This design was run with a modified .lib file in place of the original IHP SG13G2 PDK's. Gate delays, capacitances and power were changed (see the excerpt below), so these are not the results of the original IHP SG13G2. The PDK's .lef, .gds and wire RC files are unchanged.

## config.mk

```make
export PLATFORM = ihp-sg13g2
export DESIGN_NAME = patient_dispatcher
export DESIGN_NICKNAME = d
export VERILOG_FILES = /design/src/rtl/patient_dispatcher_pkg.sv /design/src/rtl/patient_fifo.sv /design/src/rtl/patient_dispatcher.sv
export SDC_FILE = /design/constraint.sdc
export NUM_CORES = 1
export LEC_CHECK = 0
export BUFFER_PORTS_ARGS = -buffer_cell sg13g2_buf_2
export CAP_MARGIN = 20
export CORE_ASPECT_RATIO = 0.8
export CORE_MARGIN = 20
export CORE_UTILIZATION = 60
export CTS_CLUSTER_SIZE = 5
export DETAILED_ROUTE_END_ITERATION = 10
export GPL_TIMING_DRIVEN = 0
export HOLD_SLACK_MARGIN = 0.08
export LIB_FILES = /design/modified/sg13g2_stdcell_typ_1p20V_25C.lib
export PLACE_DENSITY = 0.93
export SLEW_MARGIN = 15
export SYNTH_ARGS = -nofsm -noshare
export SYNTH_HDL_FRONTEND = slang
export SYNTH_SLANG_ARGS = --single-unit
```

## constraint.sdc

```tcl
create_clock -name clk -period 4.25 [get_ports clk]
set_input_delay 0.2125 -clock clk [delete_from_list [all_inputs] [get_ports clk]]
set_output_delay 0.2125 -clock clk [all_outputs]
set_load 0.02 [all_outputs]
```

## src/rtl/patient_dispatcher_pkg.sv

```systemverilog
// -----------------------------------------------------------------------------
// patient_dispatcher_pkg
//
// Shared definitions for the patient dispatcher slice:
//   - FSM state encoding of the allocator handshake
//   - allocator reply codes (message input) and patient category codes
//   - queue entry layout {category, token}
//   - field widths used by the dispatcher and its queue
// -----------------------------------------------------------------------------
package patient_dispatcher_pkg;

   // Token is a free-running 4-bit ticket number; occupancy needs one extra
   // bit so that a full 16-deep queue can report 16.
   localparam int TOKEN_W = 4;
   localparam int COUNT_W = 5;

   // Allocator handshake states.
   typedef enum logic [2:0] {
      ST_IDLE    = 3'd0,
      ST_SETUP   = 3'd1,
      ST_PULSE   = 3'd2,
      ST_RELEASE = 3'd3,
      ST_SAMPLE  = 3'd4,
      ST_BACKOFF = 3'd5
   } state_t;

   // Allocator reply codes seen on the message input.
   localparam logic [1:0] MSG_NONE = 2'b00;
   localparam logic [1:0] MSG_A    = 2'b01;
   localparam logic [1:0] MSG_B    = 2'b10;
   localparam logic [1:0] MSG_BUSY = 2'b11;

   // Patient category codes carried in the queue and presented on query.
   localparam logic [1:0] QRY_NONE      = 2'b00;
   localparam logic [1:0] QRY_GENERAL   = 2'b01;
   localparam logic [1:0] QRY_SURGICAL  = 2'b10;
   localparam logic [1:0] QRY_EMERGENCY = 2'b11;

   // One waiting patient.
   typedef struct packed {
      logic [1:0]         query;
      logic [TOKEN_W-1:0] token;
   } patient_t;

   // A reply grants a doctor only when it names doctor A or doctor B;
   // "busy" and "no reply" both mean try again later.
   function automatic logic is_grant(input logic [1:0] msg);
      return (msg == MSG_A) || (msg == MSG_B);
   endfunction

endpackage

```

## src/rtl/patient_fifo.sv

```systemverilog
// -----------------------------------------------------------------------------
// patient_fifo
//
// Circular queue of waiting patients. The head entry is visible
// combinationally on rdata so the dispatcher can present its category and
// capture its token without an extra read cycle.
//
// Ports
//   clk    rising-edge clock
//   rst    asynchronous active-high reset (clears pointers and occupancy)
//   push   write wdata at the tail; ignored when full unless pop is also high
//   pop    drop the head entry; ignored when empty
//   wdata  entry to enqueue
//   rdata  current head entry (meaningless while empty)
//   count  occupancy, 0..DEPTH
//   full   count == DEPTH
//   empty  count == 0
// -----------------------------------------------------------------------------
module patient_fifo
   import patient_dispatcher_pkg::*;
#(
   parameter int DEPTH = 4
)
(
   input  logic               clk,
   input  logic               rst,
   input  logic               push,
   input  logic               pop,
   input  patient_t           wdata,
   output patient_t           rdata,
   output logic [COUNT_W-1:0] count,
   output logic               full,
   output logic               empty
);

   // DEPTH is a power of two, so the pointers wrap on their own.
   localparam int PTR_W = (DEPTH > 1) ? $clog2(DEPTH) : 1;

   patient_t         mem [DEPTH];
   logic [PTR_W-1:0] wr_ptr;
   logic [PTR_W-1:0] rd_ptr;
   logic             do_push;
   logic             do_pop;

   assign full  = (count == COUNT_W'(DEPTH));
   assign empty = (count == '0);

   // A push into a full queue is still accepted when the head leaves on the
   // same edge: the freed slot is the one the tail pointer already addresses.
   assign do_pop  = pop && !empty;
   assign do_push = push && (!full || do_pop);

   assign rdata = mem[rd_ptr];

   // NOTE: sequential state is written with non-blocking assignments so every
   // register samples pre-edge values, independent of statement order.
   always_ff @(posedge clk or posedge rst) begin
      if (rst) begin
         wr_ptr <= '0;
         rd_ptr <= '0;
         count  <= '0;
      end else begin
         if (do_push) wr_ptr <= wr_ptr + 1'b1;
         if (do_pop)  rd_ptr <= rd_ptr + 1'b1;
         // Simultaneous push and pop leaves occupancy unchanged.
         if (do_push && !do_pop)      count <= count + 1'b1;
         else if (do_pop && !do_push) count <= count - 1'b1;
      end
   end

   // NOTE: storage has no reset; the pointers and count alone decide which
   // entries are valid, so clearing the array would only cost logic.
   always_ff @(posedge clk) begin
      if (do_push) mem[wr_ptr] <= wdata;
   end

endmodule

```

## src/rtl/patient_dispatcher.sv

```systemverilog
// -----------------------------------------------------------------------------
// patient_dispatcher
//
// Queues arriving patients and hands them, strictly in arrival order, to an
// external doctor allocator. For the head patient the dispatcher presents the
// category on query, raises start for one cycle (the allocator acts on its
// falling edge), and samples the reply two cycles after the pulse. A grant
// (doctor A or B) retires the head and reports the assignment; a busy reply
// or no reply waits BACKOFF idle cycles and retries the same head.
//
// Parameters
//   DEPTH    waiting-queue depth, power of two, 2..16
//   BACKOFF  idle cycles between a refused reply and the retry, 1..15
//
// Ports
//   clk              rising-edge clock
//   rst              asynchronous active-high reset
//   new_patient      enqueue strobe, sampled every rising edge
//   new_query        category of the patient being enqueued
//   message          allocator reply: 01 doctor A, 10 doctor B, 11 busy, 00 none
//   query            category presented to the allocator
//   start            allocator strobe, high only during the PULSE state
//   assigned_valid   one-cycle pulse per completed assignment
//   assigned_doctor  granted doctor code, valid with assigned_valid
//   assigned_token   token of the assigned patient, valid with assigned_valid
//   drop             one-cycle pulse the cycle after a refused enqueue
//   count            current queue occupancy
//   full / empty     count == DEPTH / count == 0
// -----------------------------------------------------------------------------
module patient_dispatcher
   import patient_dispatcher_pkg::*;
#(
   parameter int DEPTH   = 4,
   parameter int BACKOFF = 4
)
(
   input  logic               clk,
   input  logic               rst,
   input  logic               new_patient,
   input  logic [1:0]         new_query,
   input  logic [1:0]         message,
   output logic [1:0]         query,
   output logic               start,
   output logic               assigned_valid,
   output logic [1:0]         assigned_doctor,
   output logic [TOKEN_W-1:0] assigned_token,
   output logic               drop,
   output logic [COUNT_W-1:0] count,
   output logic               full,
   output logic               empty
);

   // The backoff counter is loaded with BACKOFF-1 on entry and the state is
   // left when it reads zero, giving exactly BACKOFF cycles in ST_BACKOFF.
   localparam logic [3:0] BACKOFF_LOAD = 4'(BACKOFF - 1);

   state_t             state;
   logic [3:0]         backoff_cnt;
   logic [TOKEN_W-1:0] next_token;
   patient_t           head;
   patient_t           tail_entry;
   logic               pop_head;
   logic               accept;

   // ---------------------------------------------------------------------------
   // Queue
   // ---------------------------------------------------------------------------
   // The head is retired on the same edge that leaves SAMPLE with a grant, so
   // the pop strobe is decoded straight from the current state and reply.
   assign pop_head = (state == ST_SAMPLE) && is_grant(message);

   // Mirrors the queue's own acceptance rule; needed here to advance the
   // token counter and to flag refused arrivals.
   assign accept = new_patient && (!full || pop_head);

   assign tail_entry = '{query: new_query, token: next_token};

   patient_fifo #(
      .DEPTH (DEPTH)
   ) u_queue (
      .clk   (clk),
      .rst   (rst),
      .push  (new_patient),
      .pop   (pop_head),
      .wdata (tail_entry),
      .rdata (head),
      .count (count),
      .full  (full),
      .empty (empty)
   );

   // ---------------------------------------------------------------------------
   // Token counter and refusal flag
   // ---------------------------------------------------------------------------
   // Tokens are handed out only to accepted patients, so a refused arrival
   // does not burn a number; the counter wraps 15 -> 0.
   always_ff @(posedge clk or posedge rst) begin
      if (rst) begin
         next_token <= '0;
         drop       <= 1'b0;
      end else begin
         if (accept) next_token <= next_token + 1'b1;
         drop <= new_patient && !accept;
      end
   end

   // ---------------------------------------------------------------------------
   // Allocator handshake FSM with registered outputs
   // ---------------------------------------------------------------------------
   // query is loaded from the head on every entry into SETUP and then held,
   // so it is stable across SETUP..SAMPLE. start is set only on the edge that
   // enters PULSE and cleared on the edge that leaves it.
   always_ff @(posedge clk or posedge rst) begin
      if (rst) begin
         state           <= ST_IDLE;
         query           <= QRY_NONE;
         start           <= 1'b0;
         assigned_valid  <= 1'b0;
         assigned_doctor <= MSG_NONE;
         assigned_token  <= '0;
         backoff_cnt     <= '0;
      end else begin
         // Assignment report is a single-cycle pulse.
         assigned_valid <= 1'b0;

         case (state)
            ST_IDLE: begin
               if (!empty) begin
                  query <= head.query;
                  state <= ST_SETUP;
               end
            end

            ST_SETUP: begin
               start <= 1'b1;
               state <= ST_PULSE;
            end

            ST_PULSE: begin
               // Falling edge of start: the allocator acts on this.
               start <= 1'b0;
               state <= ST_RELEASE;
            end

            ST_RELEASE: begin
               state <= ST_SAMPLE;
            end

            ST_SAMPLE: begin
               if (is_grant(message)) begin
                  assigned_valid  <= 1'b1;
                  assigned_doctor <= message;
                  assigned_token  <= head.token;
                  state           <= ST_IDLE;
               end else begin
                  // Busy or silent allocator: keep the head (no bypass of
                  // later arrivals) and retry after the backoff interval.
                  backoff_cnt <= BACKOFF_LOAD;
                  state       <= ST_BACKOFF;
               end
            end

            ST_BACKOFF: begin
               if (backoff_cnt == '0) begin
                  query <= head.query;
                  state <= ST_SETUP;
               end else begin
                  backoff_cnt <= backoff_cnt - 1'b1;
               end
            end

            default: begin
               start <= 1'b0;
               state <= ST_IDLE;
            end
         endcase
      end
   end

endmodule

```

## ihp-sg13g2_excerpts/config.mk

```make
# Some lines of ihp-sg13g2/config.mk
# A value set with ?= is a default, which the design's own settings replace.
export DONT_USE_CELLS += \
sg13g2_lgcp_1 \
sg13g2_sighold \
sg13g2_slgcp_1 \
sg13g2_dfrbp_2
export IO_PLACER_V ?= Metal2
export IO_PLACER_H ?= Metal3
export CORE_MARGIN ?= 17.5
export PLACE_DENSITY ?= 0.65
export MIN_ROUTING_LAYER    ?= Metal2
export MAX_ROUTING_LAYER    ?= Metal5
```

## ihp-sg13g2_excerpts/tech.lef

```lef
# Some lines of ihp-sg13g2/lef/sg13g2_tech.lef
LAYER Metal1
  TYPE ROUTING ;
  DIRECTION HORIZONTAL ;
  PITCH 0.42 ;
  WIDTH 0.16 ;
END Metal1
LAYER Metal2
  TYPE ROUTING ;
  DIRECTION VERTICAL ;
  PITCH 0.48 ;
  WIDTH 0.20 ;
END Metal2
LAYER Metal3
  TYPE ROUTING ;
  DIRECTION HORIZONTAL ;
  PITCH 0.42 ;
  WIDTH 0.20 ;
END Metal3
LAYER Metal4
  TYPE ROUTING ;
  DIRECTION VERTICAL ;
  PITCH 0.48 ;
  WIDTH 0.20 ;
END Metal4
LAYER Metal5
  TYPE ROUTING ;
  DIRECTION HORIZONTAL ;
  PITCH 0.42 ;
  WIDTH 0.20 ;
END Metal5
# Some lines of ihp-sg13g2/lef/sg13g2_stdcell.lef
SITE CoreSite
  CLASS CORE ;
  SIZE 0.48 BY 3.78 ;
END CoreSite
```

## ihp-sg13g2_excerpts/setRC.tcl

```tcl
# Some lines of ihp-sg13g2/setRC.tcl
# kohm/um and pF/um, for estimates until the routed wires are extracted.
set_layer_rc -layer Metal2 -resistance 2.53519E-03 -capacitance 1.69121E-04
set_layer_rc -layer Metal3 -resistance 1.54329E-03 -capacitance 1.82832E-04
set_layer_rc -layer Metal4 -resistance 6.31424E-04 -capacitance 1.66454E-04
set_layer_rc -layer Metal5 -resistance 6.84051E-04 -capacitance 8.57431E-05
set_wire_rc -signal -resistance 2.07259E-03 -capacitance 1.73072E-04
set_wire_rc -clock -resistance 2.48603E-03 -capacitance 1.44812E-04
```

## ihp-sg13g2_excerpts/modified/cells.lib

```liberty
/* modified .lib (not the original values) */
/* An excerpt, not the whole library; the values are the modified ones that the flow read. It holds,
   for a selection of cell families, the type with the most total area after synthesis (run 1). It
   also covers part of the worst setup path after layout (run 1). Some of that path's arcs have
   their delay table, with only the index points near the path's slews and loads. Where several
   tables fit an arc's edges, the slowest sets its delay; tables that set no delay on this path are
   left out. The other tables are samples, cut to their first index points. Other cells, attributes
   and tables are omitted. */
/* /design/modified/sg13g2_stdcell_typ_1p20V_25C.lib (modified) */
library (sg13g2_stdcell_typ_1p20V_25C) {
  delay_model : table_lookup;
  capacitive_load_unit (1,pf);
  leakage_power_unit : "1pW";
  time_unit : "1ns";
  voltage_unit : "1V";
  nom_voltage : 1.2;
  power_lut_template (POWER_7x7ds1) {
    variable_1 : input_transition_time;
    variable_2 : total_output_net_capacitance;
  }
  lu_table_template (TIMING_DELAY_7x7ds1) {
    variable_1 : input_net_transition;
    variable_2 : total_output_net_capacitance;
  }
  power_lut_template (passive_POWER_7x1ds1) {
    variable_1 : input_transition_time;
  }
  cell (sg13g2_a21oi_1) {
    area : 9.072;
    cell_leakage_power : 64.1071;
    pin (Y) {
      direction : "output";
      function : "!((A1*A2)+B1)";
      max_capacitance : 0.3;
    }
    pin (A1) {
      direction : "input";
      capacitance : 0.00310434;
    }
    pin (A2) {
      direction : "input";
      capacitance : 0.00314097;
    }
    pin (B1) {
      direction : "input";
      capacitance : 0.00296464;
    }
  }
  cell (sg13g2_a22oi_1) {
    area : 10.8486;
    pin (Y) {
      direction : "output";
      function : "!((A1*A2)+(B1*B2))";
      max_capacitance : 0.3;
      timing () {
        related_pin : "A1";
        timing_sense : negative_unate;
        timing_type : combinational;
        when : "(A2 * B1)";
        cell_fall (TIMING_DELAY_7x7ds1) {
          index_1 ("0.0966, 0.174");
          index_2 ("0.001, 0.0234");
          values ( \
            "0.134673, 0.321625", \
            "0.170746, 0.387841" \
          );
        }
      }
    }
    pin (A1) {
      direction : "input";
      capacitance : 0.00319672;
    }
    pin (A2) {
      direction : "input";
      capacitance : 0.00318856;
    }
    pin (B1) {
      direction : "input";
      capacitance : 0.00312901;
    }
    pin (B2) {
      direction : "input";
      capacitance : 0.00310585;
    }
  }
  cell (sg13g2_and2_1) {
    area : 9.072;
    cell_leakage_power : 105.96;
    pin (X) {
      direction : "output";
      function : "(A*B)";
      max_capacitance : 0.3;
      timing () {
        related_pin : "A";
        timing_sense : positive_unate;
        timing_type : combinational;
        cell_rise (TIMING_DELAY_7x7ds1) {
          index_1 ("0.0186, 0.0966");
          index_2 ("0.001, 0.0234, 0.039");
          values ( \
            "0.119998, 0.244498, 0.323601", \
            "0.178262, 0.304523, 0.383488" \
          );
        }
      }
    }
    pin (A) {
      direction : "input";
      capacitance : 0.00348331;
    }
    pin (B) {
      direction : "input";
      capacitance : 0.00347448;
    }
  }
  cell (sg13g2_buf_1) {
    area : 7.2576;
    cell_leakage_power : 89.3568;
    pin (X) {
      direction : "output";
      function : "A";
      max_capacitance : 0.3;
      timing () {
        related_pin : "A";
        timing_sense : positive_unate;
        timing_type : combinational;
        cell_rise (TIMING_DELAY_7x7ds1) {
          index_1 ("0.0186, 0.0966, 0.174, 0.3294");
          index_2 ("0.039, 0.0648, 0.108");
          values ( \
            "0.295537, 0.429323, 0.652802", \
            "0.358747, 0.492323, 0.716145", \
            "0.398678, 0.532479, 0.756001", \
            "0.457906, 0.591102, 0.814362" \
          );
        }
      }
    }
    pin (A) {
      direction : "input";
      capacitance : 0.00271607;
    }
  }
  cell (sg13g2_dfrbpq_1) {
    area : 48.9888;
    cell_leakage_power : 413.518;
    pin (Q) {
      direction : "output";
      function : "IQ";
      max_capacitance : 0.3;
      timing () {
        related_pin : "CLK";
        timing_sense : non_unate;
        timing_type : rising_edge;
        cell_rise (TIMING_DELAY_7x7ds1) {
          index_1 ("0.0186, 0.0966, 0.174");
          index_2 ("0.001, 0.0234");
          values ( \
            "0.264167, 0.37443", \
            "0.327662, 0.438896", \
            "0.371043, 0.482073" \
          );
        }
      }
    }
    pin (CLK) {
      direction : "input";
      capacitance : 0.00371137;
      internal_power () {
        rise_power (passive_POWER_7x1ds1) {
          index_1 ("0.0186, 0.0966, 0.174");
          values ( \
            "0.0086165, 0.00831519, 0.00833578" \
          );
        }
      }
    }
    pin (D) {
      direction : "input";
      capacitance : 0.00190229;
    }
    pin (RESET_B) {
      direction : "input";
      capacitance : 0.00681612;
    }
    ff (IQ,IQN) {
      clear : "RESET_B'";
      clocked_on : "CLK";
      next_state : "D";
    }
  }
  cell (sg13g2_inv_1) {
    area : 5.4432;
    cell_leakage_power : 34.0217;
    pin (Y) {
      direction : "output";
      function : "!(A)";
      max_capacitance : 0.3;
      timing () {
        related_pin : "A";
        timing_sense : negative_unate;
        timing_type : combinational;
        cell_rise (TIMING_DELAY_7x7ds1) {
          index_1 ("0.0186, 0.0966");
          index_2 ("0.001, 0.0234, 0.039");
          values ( \
            "0.0203591, 0.0840479, 0.126856", \
            "0.0394351, 0.126105, 0.170619" \
          );
        }
      }
    }
    pin (A) {
      direction : "input";
      capacitance : 0.00344094;
    }
  }
  cell (sg13g2_mux2_1) {
    area : 18.144;
    cell_leakage_power : 197.071;
    pin (X) {
      direction : "output";
      function : "(!S*A0)+(S*A1)";
      max_capacitance : 0.3;
      timing () {
        related_pin : "A0";
        timing_sense : positive_unate;
        timing_type : combinational;
        cell_rise (TIMING_DELAY_7x7ds1) {
          index_1 ("0.0186, 0.0966");
          index_2 ("0.001, 0.0234, 0.039");
          values ( \
            "0.0894269, 0.169364, 0.21961", \
            "0.129626, 0.209939, 0.260294" \
          );
        }
      }
      internal_power () {
        related_pin : "S";
        rise_power (POWER_7x7ds1) {
          index_1 ("0.0186, 0.0966");
          index_2 ("0.001, 0.0234, 0.039");
          values ( \
            "0.00544606, 0.00567442, 0.00569092", \
            "0.00539126, 0.00560804, 0.00564308" \
          );
        }
      }
    }
    pin (A0) {
      direction : "input";
      capacitance : 0.00322544;
    }
    pin (A1) {
      direction : "input";
      capacitance : 0.00334615;
    }
    pin (S) {
      direction : "input";
      capacitance : 0.00585836;
    }
  }
  cell (sg13g2_nand3_1) {
    area : 9.072;
    cell_leakage_power : 33.1302;
    pin (Y) {
      direction : "output";
      function : "!(A*B*C)";
      max_capacitance : 0.3;
      timing () {
        related_pin : "A";
        timing_sense : negative_unate;
        timing_type : combinational;
        cell_rise (TIMING_DELAY_7x7ds1) {
          index_1 ("0.0186, 0.0966");
          index_2 ("0.001, 0.0234");
          values ( \
            "0.0435516, 0.151958", \
            "0.0838001, 0.225026" \
          );
        }
      }
    }
    pin (A) {
      direction : "input";
      capacitance : 0.00293737;
    }
    pin (B) {
      direction : "input";
      capacitance : 0.00306968;
    }
    pin (C) {
      direction : "input";
      capacitance : 0.00303875;
    }
  }
  cell (sg13g2_nor2_1) {
    area : 7.2576;
    cell_leakage_power : 41.4618;
    pin (Y) {
      direction : "output";
      function : "!(A+B)";
      max_capacitance : 0.3;
    }
    pin (A) {
      direction : "input";
      capacitance : 0.0035576;
    }
    pin (B) {
      direction : "input";
      capacitance : 0.0034153;
    }
  }
  cell (sg13g2_nor4_2) {
    area : 21.7728;
    pin (Y) {
      direction : "output";
      function : "!(A+B+C+D)";
      max_capacitance : 0.6;
      timing () {
        related_pin : "D";
        timing_sense : negative_unate;
        timing_type : combinational;
        cell_rise (TIMING_DELAY_7x7ds1) {
          index_1 ("0.0186, 0.0966, 0.174");
          index_2 ("0.001, 0.0468, 0.078");
          values ( \
            "0.084059, 0.458884, 0.708244", \
            "0.116825, 0.493467, 0.743791", \
            "0.140954, 0.530329, 0.780409" \
          );
        }
      }
    }
    pin (A) {
      direction : "input";
      capacitance : 0.00673789;
    }
    pin (B) {
      direction : "input";
      capacitance : 0.00668908;
    }
    pin (C) {
      direction : "input";
      capacitance : 0.00663631;
    }
    pin (D) {
      direction : "input";
      capacitance : 0.00647474;
    }
  }
  cell (sg13g2_o21ai_1) {
    area : 9.072;
    cell_leakage_power : 100.046;
    pin (Y) {
      direction : "output";
      function : "!((A1+A2)*B1)";
      max_capacitance : 0.3;
      timing () {
        related_pin : "A2";
        timing_sense : negative_unate;
        timing_type : combinational;
        cell_rise (TIMING_DELAY_7x7ds1) {
          index_1 ("0.174, 0.3294, 0.6408");
          index_2 ("0.001, 0.0234");
          values ( \
            "0.113969, 0.301135", \
            "0.145242, 0.369067", \
            "0.191398, 0.477526" \
          );
        }
      }
    }
    pin (A1) {
      direction : "input";
      capacitance : 0.00407958;
    }
    pin (A2) {
      direction : "input";
      capacitance : 0.00404213;
    }
    pin (B1) {
      direction : "input";
      capacitance : 0.00388365;
    }
  }
  cell (sg13g2_or2_1) {
    area : 9.072;
    cell_leakage_power : 62.0433;
    pin (X) {
      direction : "output";
      function : "(A+B)";
      max_capacitance : 0.3;
      timing () {
        related_pin : "A";
        timing_sense : positive_unate;
        timing_type : combinational;
        cell_rise (TIMING_DELAY_7x7ds1) {
          index_1 ("0.0186, 0.0966, 0.174");
          index_2 ("0.001, 0.0234, 0.039");
          values ( \
            "0.0597487, 0.129681, 0.17572", \
            "0.0991422, 0.16963, 0.215725", \
            "0.124547, 0.195956, 0.242008" \
          );
        }
      }
    }
    pin (A) {
      direction : "input";
      capacitance : 0.00281437;
    }
    pin (B) {
      direction : "input";
      capacitance : 0.00261872;
    }
  }
  cell (sg13g2_tiehi) {
    area : 7.2576;
    cell_leakage_power : 45.8722;
    pin (L_HI) {
      direction : "output";
      function : "1";
    }
  }
  cell (sg13g2_xnor2_1) {
    area : 14.5152;
    cell_leakage_power : 134.389;
    pin (Y) {
      direction : "output";
      function : "!(A^B)";
      max_capacitance : 0.3;
      timing () {
        related_pin : "A";
        timing_sense : positive_unate;
        timing_type : combinational;
        when : "B";
        cell_fall (TIMING_DELAY_7x7ds1) {
          index_1 ("0.0186, 0.0966, 0.174");
          index_2 ("0.001, 0.0234");
          values ( \
            "0.0768884, 0.181386", \
            "0.115273, 0.21999", \
            "0.140588, 0.245821" \
          );
        }
      }
      internal_power () {
        related_pin : "B";
        rise_power (POWER_7x7ds1) {
          index_1 ("0.0186, 0.0966");
          index_2 ("0.001, 0.0234");
          values ( \
            "0.00723874, 0.00720866", \
            "0.0069319, 0.00707536" \
          );
        }
      }
    }
    pin (A) {
      direction : "input";
      capacitance : 0.00764563;
    }
    pin (B) {
      direction : "input";
      capacitance : 0.0069201;
    }
  }
}
```

# results with the modified .lib
; ---- Word-level counts from Yosys, hierarchy flattened
; Memory sizes are Yosys's and may differ from the RTL's.
; Cells that the tools add are included.
[op_classes]
n_mux = 17
add_sub_neg = 6
eq_ne = 12
reduce_logical = 26
[op_table]
columns = cell, count
row1 = 3-bit one-hot mux with 6 select lines, 1
row2 = 5-bit 2-to-1 mux, 2
row3 = 3-bit 2-to-1 mux, 3
row4 = 4-bit 2-to-1 mux, 2
row5 = "2-bit != test, second input constant", 4
row6 = 4-bit one-hot mux with 2 select lines, 1
row7 = 1-bit logical AND, 7
row8 = "3-bit by 2-bit == test with 1-bit output, second input constant", 2
row9 = "3-bit == test, second input constant", 2
row10 = 3-bit AND reduction, 2
row11 = 2-bit nonzero test, 3
row12 = "5-bit by 1-bit adder with 5-bit output, second input constant", 1
row13 = "5-bit by 3-bit == test with 1-bit output, second input constant", 1
row14 = 1-bit zero test, 5
row15 = 5-bit zero test, 1
row16 = "5-bit by 1-bit subtractor with 5-bit output, second input constant", 1
row17 = "2-bit by 1-bit adder with 2-bit output, second input constant", 2
row18 = "4-bit by 1-bit adder with 4-bit output, second input constant", 1
row19 = 4-bit zero test, 1
row20 = 1-bit 2-to-1 mux, 4
row21 = 2-bit 2-to-1 mux, 2
row22 = 2-bit one-hot mux with 2 select lines, 1
row23 = 2-bit AND reduction, 2
row24 = 4-bit OR reduction, 1
row25 = 7 further kinds, 9
[totals]
mem_count = 1
ramBits = 24
in_bits = 7
elab_cells = 74
ff_bits = 31
[mem_list]
columns = memory, words, width, rd, rd_clocked_by_memory_dff, wr, line_no
row1 = u_queue.mem, 4, 6, 1, 0, 1, patient_fifo.sv:39  ; patient_t mem [DEPTH];

; ---- Longest topological paths before layout
; Gate-level depths: netlist (run 1).
[depth]
word_depth = 10
ltp_mapped = 7

; ---- Modules after synthesis
; A second synthesis (run 1) with hierarchy kept.
[hier_totals]
cells_unflattened = 209
area_unflattened_um2 = 4670.2
[modules_own_cells]
columns = module, area_each_um2, cells_each, n_inst, seq_area_each_um2
row1 = patient_fifo, 2883.0, 118, 1, 1616.6
row2 = patient_dispatcher, 1787.1, 91, 1, 1077.8

; ---- Least setup slack after synthesis (run 1)
; No wires, ideal clock.
[synth_timing]
path_type = register -> register
start = register u_queue.count[0]
end = register u_queue.count[2]
path_buffers = 1
setup_ns = 0.251
synth_period_minus_slack_ns = 2.432
t_required_ns = 3.999
slack_ns = 1.818
arrival_time_ns = 2.181
stages_incl_launch_ff = 7
path_cell_list = dfrbpq_1 buf_1 or2_1 nor4_1 nor2b_1 a221oi_1 a21oi_1
[synth_between]
elab_chain_cells = 8
elab_cells_between_ends = 16
[synth_lines]
columns = element, line_no
row1 = "start, declared", patient_fifo.sv:31  ; output logic [COUNT_W-1:0] count,
row2 = "start signal, assigned", patient_fifo.sv:66  ; if (do_push && !do_pop) count <= count + 1'b1;
row3 = "start signal, assigned", patient_fifo.sv:67  ; else if (do_pop && !do_push) count <= count - 1'b1;
row4 = 5-bit zero test (*), patient_fifo.sv:46  ; assign empty = (count == '0);
row5 = net empty, patient_dispatcher.sv:50  ; output logic empty
row6 = 1-bit zero test (*), patient_fifo.sv:50  ; assign do_pop = pop && !empty;
row7 = 1-bit logical AND (*), patient_fifo.sv:50
row8 = 1-bit logical OR, patient_fifo.sv:51  ; assign do_push = push && (!full || do_pop);
row9 = 1-bit logical AND, patient_fifo.sv:51
row10 = 1-bit zero test, patient_fifo.sv:67
row11 = 1-bit logical AND, patient_fifo.sv:67
row12 = 2-bit nonzero test (no source line), --
; The timed path passes the listed nets; every way through them passes the cells marked *. The select of a mux whose other input is x is not followed.
; A chain may end at the register's enable or synchronous reset.

; ---- Worst setup path in the final report (run 1)
[layout_timing]
start = input message[1]
end = register u_queue.count[0]
[layout_between]
elab_chain_cells = 9
elab_cells_between_ends = 13
[layout_lines]
columns = element, line_no
row1 = "start, declared", patient_dispatcher.sv:41  ; input logic [1:0] message,
row2 = 2-bit by 1-bit == test with 1-bit output / 2-bit == test (equally long branches), patient_dispatcher_pkg.sv:48  ; return (msg == MSG_A) || (msg == MSG_B);
row3 = 1-bit logical OR (*), patient_dispatcher_pkg.sv:48
row4 = 1-bit logical AND (*), patient_dispatcher.sv:70  ; assign pop_head = (state == ST_SAMPLE) && is_grant(message);
row5 = net pop_head, patient_dispatcher.sv:62  ; logic pop_head;
row6 = 1-bit logical AND (*), patient_fifo.sv:50
row7 = 1-bit logical OR, patient_fifo.sv:51
row8 = 1-bit logical AND, patient_fifo.sv:51
row9 = 1-bit zero test, patient_fifo.sv:67
row10 = 1-bit logical AND, patient_fifo.sv:67
row11 = 2-bit nonzero test (no source line), --
; The timed path passes the listed nets; every way through them passes the cells marked *.

; ---- Use of the excerpt's cells after synthesis (run 1)
[synth_cells_by_type]
columns = cell_type, count, area_um2
row1 = dfrbpq_1, 55, 2694.4
row2 = mux2_1, 31, 562.5
row3 = xnor2_1, 11, 159.7
row4 = o21ai_1, 16, 145.2
row5 = nor2_1, 12, 87.1
row6 = a21oi_1, 9, 81.6
row7 = nand3_1, 7, 63.5
row8 = inv_1, 11, 59.9
row9 = buf_1, 7, 50.8
row10 = a22oi_1, 4, 43.4
row11 = or2_1, 3, 27.2
row12 = nor4_2, 1, 21.8
row13 = and2_1, 2, 18.1
row14 = tiehi, 1, 7.3
row15 = other types (15), 44, 629.6
row16 = all cells, 214, 4652.0

; ---- Cell delays on the worst setup path of the routed design (run 1)
; Extracted parasitics: loads include the wires, and delays are computed at the effective capacitance, not at the whole load.
[layout_path_start]
path_type = input -> register
input_arrival_ns = 0.2125
[layout_arcs]
columns = cell_type, arc, edge_in_out, input_wire_delay_ns, input_transition_ns, fanout, output_load_pF, arc_delay_ns
row1 = dlygate4sd3_1, A->X, fall->fall, 0.0001, 0.0001, 1, 0.0038, 0.6667
row2 = buf_2, A->X, fall->fall, 0.0000, 0.0728, 3, 0.0192, 0.2063
row3 = xnor2_1, A->Y, fall->fall, 0.0003, 0.0786, 2, 0.0123, 0.1590
row4 = nor4_2, D->Y, fall->rise, 0.0001, 0.0995, 2, 0.0148, 0.2316
row5 = buf_1, A->X, rise->rise, 0.0002, 0.2520, 8, 0.0452, 0.4595
row6 = buf_2, A->X, rise->rise, 0.0004, 0.3522, 3, 0.0211, 0.3541
row7 = buf_1, A->X, rise->rise, 0.0001, 0.1165, 8, 0.0650, 0.5032
row8 = a21oi_1, B1->Y, rise->fall, 0.0009, 0.4991, 1, 0.0060, 0.2096
row9 = o21ai_1, A2->Y, fall->rise, 0.0000, 0.2083, 1, 0.0086, 0.1867
row10 = a22oi_1, A1->Y, rise->fall, 0.0001, 0.1471, 1, 0.0083, 0.2256
[layout_capture]
arrival_time_ns = 3.4170
t_required_ns = 4.4908
slack_ns = 1.0738

# results with the modified .lib
==> flow_summary.json, run 1 <==
{
  "drt_iter0_markers": 113,
  "slew_violations": 0,
  "status": "finished clean",
  "cts.sinks": 55,
  "powerDensity_nw_per_um2": 289,
  "crit_arrival_ns": 3.42,
  "cts_tree": "built",
  "worstSetupStartpointType": "input port",
  "slowest_stage": "dlygate4sd3_1",
  "diodes": 0,
  "total_power_mw": 1.54,
  "crit-reg2reg-launch": "state[2]$_DFFE_PP0P_",
  "synth-compound-area-share_pct": 7.21,
  "final_cell_area_um2": 5320,
  "yosysTopAreaCell": "dfrbpq_1",
  "die_x_um": 138,
  "worst_slack_ns": 1.07,
  "fill_cells": 310,
  "rsz0062_at_grt": "false",
  "grt_pass1_vias": 1811,
  "yosysUniqueCellTypes": 29,
  "synth_area_leaders": "dfrbpq_1 58%, mux2_1 12%, mux4_1 4.9%",
  "core-area_um2": 7400,
  "wl_um": 7110,
  "seq_area_frac_synth_pct": 57.9,
  "synth-xor-area-share_pct": 3.74,
  "period_share_pct": 74.7,
  "gp_congestion": 0.482,
  "min-delay-path-class": "in -> reg",
  "synth_top_area_share_pct": 57.9,
  "cts_buffers": 9,
  "grt_pass1_wl_um": 11500,
  "wire_per_inst_um": 24.8,
  "synthToLayoutAreaGrowth_pct": 14.3,
  "min_from": "message[0]",
  "startpoint": "message[1]",
  "clk_pin_slew_worst_paths_ns": 0.11,
  "synth-main-ff-cell": "dfrbpq_1",
  "track_usage_pct": 6.21,
  "setup_viol": 0,
  "nets": 294,
  "io-pin-count": 25,
  "yosysMostFrequentCell": "dfrbpq_1",
  "ys_ff_latch": 55,
  "synth_comb_area_leader": "multiplexers",
  "hold_viol_final": 0,
  "drive_above_1_share_pct": 13.3,
  "dp_hpwl_um": 5320,
  "wl_metal3_um": 3230,
  "vias": 1767,
  "crit_required_ns": 4.49,
  "yosys-top-cells-count": "55 x dfrbpq_1, 31 x mux2_1, 16 x o21ai_1",
  "die_area_um2": 16400,
  "start_util_pct": 62.8,
  "muxShareOfSynthArea_pct": 17.0,
  "cpPeakStageDelay_ns": 0.67,
  "cp-end-kind": "flop",
  "clock_path_buffers": 2,
  "wl_metal2_um": 3730,
  "slew_headroom_pct": 69.1,
  "vdd_drop_max_v": 0.00146,
  "tightestPinTransition_ns": 0.774,
  "cts.repair.resized": 0,
  "synth-simple-area-share_pct": 10.6,
  "crit_path_cell_trace": "dlygate4sd3_1, buf_2, xnor2_1, nor4_2, buf_1, buf_2, buf_1, a21oi_1, o21ai_1, a22oi_1",
  "pre_cts_ws_ns": 1.27,
  "placed_cell_area_um2": 5110,
  "fmax_mhz": 315,
  "grt.overflow.total": 0,
  "vias_per_cell": 6.18,
  "synth_cells": 214,
  "final_core_utilization_pct": 71.8,
  "ys_warn_count": 1,
  "taps": 0,
  "crit_type": "in -> reg",
  "syn_area_um2": 4650,
  "routed-wl-metal4_um": 152,
  "drv_fanout": 0,
  "ctsRootBufferMaster": "buf_4",
  "leakagePower_nw": 128,
  "ant_nets": 0,
  "h-tree-depth": 3,
  "drv_cap": 0,
  "tns_ns": 0,
  "crit_path_max_fanout": 8,
  "rows": 20,
  "drtPass1Iterations": 4,
  "drc": 0,
  "period_needed_ns": 3.18,
  "die_h_um": 119,
  "grt_max_degree": 9,
  "synth_area_per_cell_um2": 21.7,
  "io_buffers": 23,
  "insertion_delay_ns": 0.51,
  "antenna_found_initial": 0,
  "fin_skew_ns": 0.0102
}
cell type report:
type	instances	area (um^2)	area share [%]
tie cells	24	174	3.28
repair buffers	39	361	6.79
multi-input cells	136	1790	33.7
flip-flops and latches	55	2690	50.7
clock inverters	1	5.44	0.102
plain buffers	11	98.0	1.84
clock buffers	9	131	2.46
inverters	11	59.9	1.13
flip-flops by register name (all words and copies together), names as in the netlist:
signal,cells
u_queue.rd_ptr,2
u_queue.count,5
u_queue.mem,24
next_token,4
drop,1
backoff_cnt,4
state,3
query,2
assigned_valid,1
assigned_token,4
start,1
assigned_doctor,2
u_queue.wr_ptr,2
per-layer routing:
metal,track usage (%),share of wire (%),vias up
Metal5,0,0,-
Metal4,0,2.1,0
Metal3,10.1,45,39
Metal2,15.4,52,794
Metal1,-,-,934
stage by stage:
step,cells,hold slack [ns]
floorplan,237,0.330
global placement,260,0.448
detailed placement,272,0.454
CTS,286,0.196
global route,286,0.205
finish,286,0.212
report_power, final:
group,switching [mW],total [mW],internal [mW]
Clock,0.120,0.169,0.0487
Combinational,0.266,0.462,0.196
Sequential,0.121,0.905,0.784
worst max-delay path, delay by kind of cell:
family	cells	cell delay [ns]
AO/OA/AOI/OAI	3	0.63
XOR/XNOR	1	0.16
buffers and inverters	5	2.19
AND/OR/NAND/NOR	1	0.23
cells by family (layout without fill, tap and decap cells):
group / Yosys count / in the layout
compound gates: 34 / 34
xor+xnor: 12 / 12
buf+inv: 22 / 71
flops: 55 / 55
mux: 37 / 37
other cells: 1 / 24
simple gates: 53 / 53
layout by cell type (no fill, tap or decap), types with 2 or more instances in the layout:
cell and count:
buf_1 19, a21o_1 4, xnor2_1 11, or2_1 3, nand4_1 4, inv_1 12
nand2b_1 4, buf_4 11, mux2_1 31, nand3_1 7, nor2_1 12, a21oi_1 9
a22oi_1 4, o21ai_1 16, dlygate4sd3_1 4, nor4_1 4, nor2b_1 4, nand2_1 6
mux4_1 6, and2_1 2, dfrbpq_1 55, buf_2 25, tiehi 24, nor3_1 3
worst paths after layout:
kind | endpoint | slack [ns] | cells past startpoint
max | u_queue.count[0]$_DFFE_PP0P_ | 1.07 | 10
min reg2reg | backoff_cnt[2]$_DFFE_PP0P_ | 0.50 | 2
max reg2reg | u_queue.count[0]$_DFFE_PP0P_ | 1.23 | 8
max in group asynchronous | start$_DFFE_PP0N_ | 2.88 | 4
min | assigned_doctor[1]$_DFFE_PP0P_ | 0.21 | 3
min in group asynchronous | backoff_cnt[2]$_DFFE_PP0P_ | 0.58 | 3
timing repair:
| item | 4_1_cts | 5_1_grt |
|---|---|---|
| hold endpoints to repair | 9 | 0 |
| hold buffers | 4 | 0 |
| setup buffers | 0 | 0 |
Note: power is estimated with default switching activity, not from simulation.
==> inputs of run 2 (changes only) <==
--- a/config.mk
+++ b/config.mk
@@ -9,13 +9,13 @@
 export CAP_MARGIN = 20
 export CORE_ASPECT_RATIO = 0.8
 export CORE_MARGIN = 20
-export CORE_UTILIZATION = 60
+export CORE_UTILIZATION = 58
 export CTS_CLUSTER_SIZE = 5
 export DETAILED_ROUTE_END_ITERATION = 10
 export GPL_TIMING_DRIVEN = 0
 export HOLD_SLACK_MARGIN = 0.08
 export LIB_FILES = /design/modified/sg13g2_stdcell_typ_1p20V_25C.lib
-export PLACE_DENSITY = 0.93
+export PLACE_DENSITY = 0.9
 export SLEW_MARGIN = 15
 export SYNTH_ARGS = -nofsm -noshare
 export SYNTH_HDL_FRONTEND = slang
==> constraint.sdc (replaced) <==
create_clock -name clk -period 2.95 [get_ports clk]
set_input_delay 0.1475 -clock clk [delete_from_list [all_inputs] [get_ports clk]]
set_output_delay 0.1475 -clock clk [all_outputs]
set_load 0.02 [all_outputs]
# results with the modified .lib
==> flow_summary.json, run 2 (synthesis results as in run 1) <==
{
  "powerDensity_nw_per_um2": 415,
  "rsz0062_at_grt": "false",
  "diodes": 0,
  "dp_hpwl_um": 5360,
  "final_common_cell": "dfrbpq_1",
  "vias_per_cell": 5.94,
  "placed_cell_area_um2": 5110,
  "drv_fanout": 0,
  "drt_iter0_markers": 66,
  "crit_arrival_ns": 2.94,
  "rows": 20,
  "wl_metal2_um": 3970,
  "crit_path_max_fanout": 8,
  "top_regs": "u_queue.mem x24, u_queue.count x5",
  "slew_violations": 0,
  "status": "finished clean",
  "cpPeakStageDelay_ns": 0.45,
  "whs_ns": 0.149,
  "io-pin-count": 25,
  "final_cell_area_um2": 5330,
  "antenna_found_initial": 0,
  "tns_ns": 0,
  "drtPass1Iterations": 4,
  "die_h_um": 120,
  "top_register": "u_queue.mem",
  "start_util_pct": 61.6,
  "layout_common_cells": "55 x dfrbpq_1, 31 x mux2_1, 26 x buf_2",
  "fill_cells": 329,
  "io_buffers": 23,
  "period_share_pct": 90.4,
  "min-delay-path-class": "in -> reg",
  "crit_type": "reg -> reg",
  "slew_headroom_pct": 69.1,
  "insertion_delay_ns": 0.52,
  "period_needed_ns": 2.67,
  "grt.overflow.total": 0,
  "cts_setup_buffers": 0,
  "tightestPinTransition_ns": 0.775,
  "fin_skew_ns": 0.0134,
  "grt_pass1_wl_um": 11600,
  "leakagePower_nw": 134,
  "vdd_drop_max_v": 0.00324,
  "nets": 295,
  "die_area_um2": 16800,
  "clock_path_buffers": 2,
  "crit_path_cell_trace": "inv_1, nor4_2, buf_1, buf_2, buf_2, a21oi_1, o21ai_1, a22oi_1",
  "largest_reg_flops": 24,
  "taps": 0,
  "cts_tree": "built",
  "wl_um": 7270,
  "pre_cts_ws_ns": 0.175,
  "routed-wl-metal4_um": 53,
  "grt_max_degree": 9,
  "ant_nets": 0,
  "ff2ff_setup_slack_ns": 0.28,
  "wl_metal3_um": 3250,
  "track_usage_pct": 6.36,
  "h-tree-depth": 3,
  "hold_viol_final": 0,
  "slowest_stage": "buf_1",
  "fmax_mhz": 375,
  "cts_buffers": 9,
  "die_x_um": 140,
  "vias": 1705,
  "ctsRootBufferMaster": "buf_4",
  "final_core_utilization_pct": 70.7,
  "drc": 0,
  "drive_above_1_share_pct": 13.6,
  "clk_pin_slew_worst_paths_ns": 0.11,
  "gp_congestion": 0.482,
  "worst_slack_ns": 0.284,
  "core-area_um2": 7550,
  "synthToLayoutAreaGrowth_pct": 14.7,
  "grt_pass1_vias": 1834,
  "setup_viol": 0,
  "drv_cap": 0,
  "crit_required_ns": 3.23,
  "cts.sinks": 55,
  "worst_path_most_repeated_cell": "buf_2",
  "cp-end-kind": "flop",
  "wire_per_inst_um": 25.3,
  "worstSetupStartpointType": "flop"
}
run 2: changes by cell type in the layout (fill, tap and decap cells not counted), sizes merged:
cell	change
dlygate4sd3	+1
run 2: routing by layer:
| layer | vias up | share of wire (%) | global-route usage (%) |
|---|---|---|---|
| Metal2 | 753 | 55 | 16.4 |
| Metal5 | - | 0 | 0 |
| Metal3 | 22 | 45 | 9.96 |
| Metal1 | 930 | - | - |
| Metal4 | 0 | 0.73 | 0 |
run 2: path summary, 6_finish.rpt:
path / from / endpoint / depth (start not counted)
worst min-delay path: message[0] / assigned_doctor[1]$_DFFE_PP0P_ / 3
worst min register to register: backoff_cnt[3]$_DFFE_PP0P_ / backoff_cnt[3]$_DFFE_PP0P_ / 2
worst max-delay path: state[2]$_DFFE_PP0P_ / u_queue.count[0]$_DFFE_PP0P_ / 8
max in group asynchronous: rst / drop$_DFF_PP0_ / 5
worst max register to register: state[2]$_DFFE_PP0P_ / u_queue.count[0]$_DFFE_PP0P_ / 8
min in group asynchronous: rst / next_token[3]$_DFFE_PP0P_ / 3
run 2: power by group:
group	switching (mW)	internal (mW)	total, mW
Combinational	0.379	0.283	0.662
Sequential	0.173	1.13	1.30
Clock	0.180	0.0703	0.251
Total	0.731	1.48	2.21
run 2: worst max-delay path: cells and delay by family (launching register included):
kind / cells / cell delay [ns]
buf+inv: 4 / 1.29
compound gates: 3 / 0.45
flops: 1 / 0.44
simple gates: 1 / 0.25
run 2: what timing repair did:
item                                    4_1_cts  5_1_grt
endpoints found under the setup margin        0        1
gates resized for setup                       0        1
hold buffers                                  5        0
hold endpoints to repair                     11        0
run 2: cell type report:
class | instances | area [um^2] | share of cell area (%)
plain buffers | 11 | 98.0 | 1.84
clock buffers | 9 | 131 | 2.45
clock inverters | 1 | 5.44 | 0.102
inverters | 11 | 59.9 | 1.12
multi-input cells | 136 | 1790 | 33.6
flip-flops and latches | 55 | 2690 | 50.5
tie cells | 24 | 174 | 3.27
repair buffers | 40 | 379 | 7.11
run 2: stage by stage:
step	instances	total power [mW]
after floorplan	237	1.78
after global placement	260	1.94
after detailed placement	272	1.99
after CTS	287	2.23
after global routing	287	2.35
final	287	2.21
==> inputs of run 3 (changes only) <==
--- a/config.mk
+++ b/config.mk
@@ -5,17 +5,17 @@
 export SDC_FILE = /design/constraint.sdc
 export NUM_CORES = 1
 export LEC_CHECK = 0
-export BUFFER_PORTS_ARGS = -buffer_cell sg13g2_buf_2
 export CAP_MARGIN = 20
 export CORE_ASPECT_RATIO = 0.8
 export CORE_MARGIN = 20
-export CORE_UTILIZATION = 58
+export CORE_UTILIZATION = 60
 export CTS_CLUSTER_SIZE = 5
 export DETAILED_ROUTE_END_ITERATION = 10
+export DONT_BUFFER_PORTS = 1
 export GPL_TIMING_DRIVEN = 0
 export HOLD_SLACK_MARGIN = 0.08
 export LIB_FILES = /design/modified/sg13g2_stdcell_typ_1p20V_25C.lib
-export PLACE_DENSITY = 0.9
+export PLACE_DENSITY = 0.89
 export SLEW_MARGIN = 15
 export SYNTH_ARGS = -nofsm -noshare
 export SYNTH_HDL_FRONTEND = slang
# results with the modified .lib
==> flow_summary.json, run 3 (synthesis results as in run 1) <==
{
  "die_h_um": 119,
  "die_area_um2": 16400,
  "crit-reg2reg-launch": "u_queue.count[0]$_DFFE_PP0P_",
  "wire_per_inst_um": 27.5,
  "top_regs": "u_queue.mem x24, u_queue.count x5",
  "drive_above_1_share_pct": 7.22,
  "powerDensity_nw_per_um2": 426,
  "period_needed_ns": 2.68,
  "h-tree-depth": 3,
  "crit_type": "reg -> reg",
  "cts.sinks": 55,
  "crit_arrival_ns": 2.97,
  "worstSetupStartpointType": "flop",
  "slowest_stage": "dfrbpq_1",
  "taps": 0,
  "grt_pass1_vias": 1803,
  "drv_cap": 0,
  "drv_fanout": 0,
  "clock_path_buffers": 2,
  "worst_path_most_repeated_cell": "buf_1",
  "track_usage_pct": 6.40,
  "diodes": 0,
  "fin_skew_ns": 0.0107,
  "cts_buffers": 9,
  "cp-end-kind": "flop",
  "io-pin-count": 25,
  "hold_viol_final": 0,
  "crit_required_ns": 3.24,
  "die_x_um": 138,
  "vias": 1662,
  "top_register": "u_queue.mem",
  "insertion_delay_ns": 0.51,
  "start_util_pct": 62.8,
  "crit_family": "simple AND/OR/NAND/NOR gates",
  "setup_viol": 0,
  "crit_path_max_fanout": 8,
  "cts_tree": "built",
  "cts_setup_buffers": 0,
  "drc": 0,
  "slew_violations": 0,
  "startpoint": "u_queue.count[0]$_DFFE_PP0P_",
  "tns_ns": 0,
  "min_from": "new_patient",
  "gp_congestion": 0.484,
  "synthToLayoutAreaGrowth_pct": 10.4,
  "clk_pin_slew_worst_paths_ns": 0.11,
  "status": "finished clean",
  "antenna_found_initial": 0,
  "wl_um": 7230,
  "min-delay-path-class": "in -> reg",
  "critical_path_buf_inv_count": 2,
  "grt.overflow.total": 0,
  "grt_max_degree": 10,
  "vias_per_cell": 6.32,
  "ctsRootBufferMaster": "buf_4",
  "core-area_um2": 7400,
  "nets": 271,
  "final_cell_area_um2": 5140,
  "period_share_pct": 90.9,
  "layout_common_cells": "55 x dfrbpq_1, 31 x mux2_1, 24 x tiehi",
  "fmax_mhz": 373,
  "leakagePower_nw": 135,
  "slew_headroom_pct": 69.8,
  "largest_reg_flops": 24,
  "ant_nets": 0,
  "tightestPinTransition_ns": 0.757,
  "drt_iter0_markers": 106,
  "drtPass1Iterations": 4,
  "cpPeakStageDelay_ns": 0.46,
  "dp_hpwl_um": 5310,
  "io_buffers": 0,
  "crit_path_cell_trace": "buf_1, buf_1, or2_1, nor4_2, nor2b_1, a221oi_1, a21oi_1",
  "rows": 20,
  "placed_cell_area_um2": 4900,
  "grt_pass1_wl_um": 11900,
  "final_common_cell": "dfrbpq_1",
  "rsz0062_at_grt": "false",
  "vdd_drop_max_v": 0.00273
}
-- run 3: changes by cell type in the layout (fill, tap and decap cells not counted) --
cell / change
nor4_2: +1
nor4_1: -1
nand2b_1: -1
buf_1: -2
nand2b_2: +1
buf_2: -22
-- run 3: final cells by class --
class                      instances  area, um^2
sequential                        55        2690
fill                             324        2270
buffer                            11        98.0
tie                               24         174
clock buffer                       9         131
timing repair buffer              16         165
multi-input combinational        136        1810
inverter                          11        59.9
clock inverter                     1        5.44
-- run 3: path summary, 6_finish.rpt --
check                                           endpoint  slack [ns]  cells past startpoint
min in group asynchronous  assigned_token[2]$_DFFE_PP0P_        0.30                      2
hold / removal             u_queue.wr_ptr[0]$_DFFE_PP0P_        0.25                      3
hold reg to reg               backoff_cnt[2]$_DFFE_PP0P_        0.52                      2
setup reg to reg            u_queue.count[2]$_DFFE_PP0P_        0.27                      7
max in group asynchronous              start$_DFFE_PP0N_        1.62                      3
setup / recovery            u_queue.count[2]$_DFFE_PP0P_        0.27                      7
-- run 3: report_power, final --
part | internal (mW) | switching [mW]
Clock | 0.0703 | 0.183
Sequential | 1.13 | 0.237
Combinational | 0.257 | 0.309
Total | 1.46 | 0.729
-- run 3: what timing repair did --
item | 4_1_cts | 5_1_grt
hold buffers | 5 | 0
setup endpoints to repair | 5 | 14
hold endpoints to repair | 11 | 0
gates resized for setup | 2 | 2
-- run 3: metal layers --
| layer | wire length, um | GRT usage (%) | vias to the layer above |
|---|---|---|---|
| Metal3 | 3190 | 10.0 | 40 |
| Metal4 | 144 | 0 | 0 |
| Metal5 | 0 | 0 | - |
| Metal1 | - | - | 880 |
| Metal2 | 3900 | 16.4 | 742 |
-- run 3: per-stage QoR --
stage / util [%] / setup slack (ns) / hold WS, ns / cells / total power [mW]
after global routing: 69.4 / 0.0311 / 0.243 / 263 / 2.31
after floorplan: - / 0.518 / 0.265 / 237 / 1.78
after CTS: 69.3 / 0.138 / 0.215 / 263 / 2.20
after detailed placement: 66.2 / -0.208 / 0.275 / 248 / 1.95
final: 69.4 / 0.268 / 0.248 / 263 / 2.19
after global placement: 65.1 / -0.0120 / 0.271 / 237 / 1.91
-- run 3: worst register-to-register path, stage delays in order, from the launching register on --
cell and delay, ns:
dfrbpq_1 0.46, buf_1 0.25, buf_1 0.31, or2_1 0.21, nor4_2 0.44, nor2b_1 0.33, a221oi_1 0.34, a21oi_1 0.12
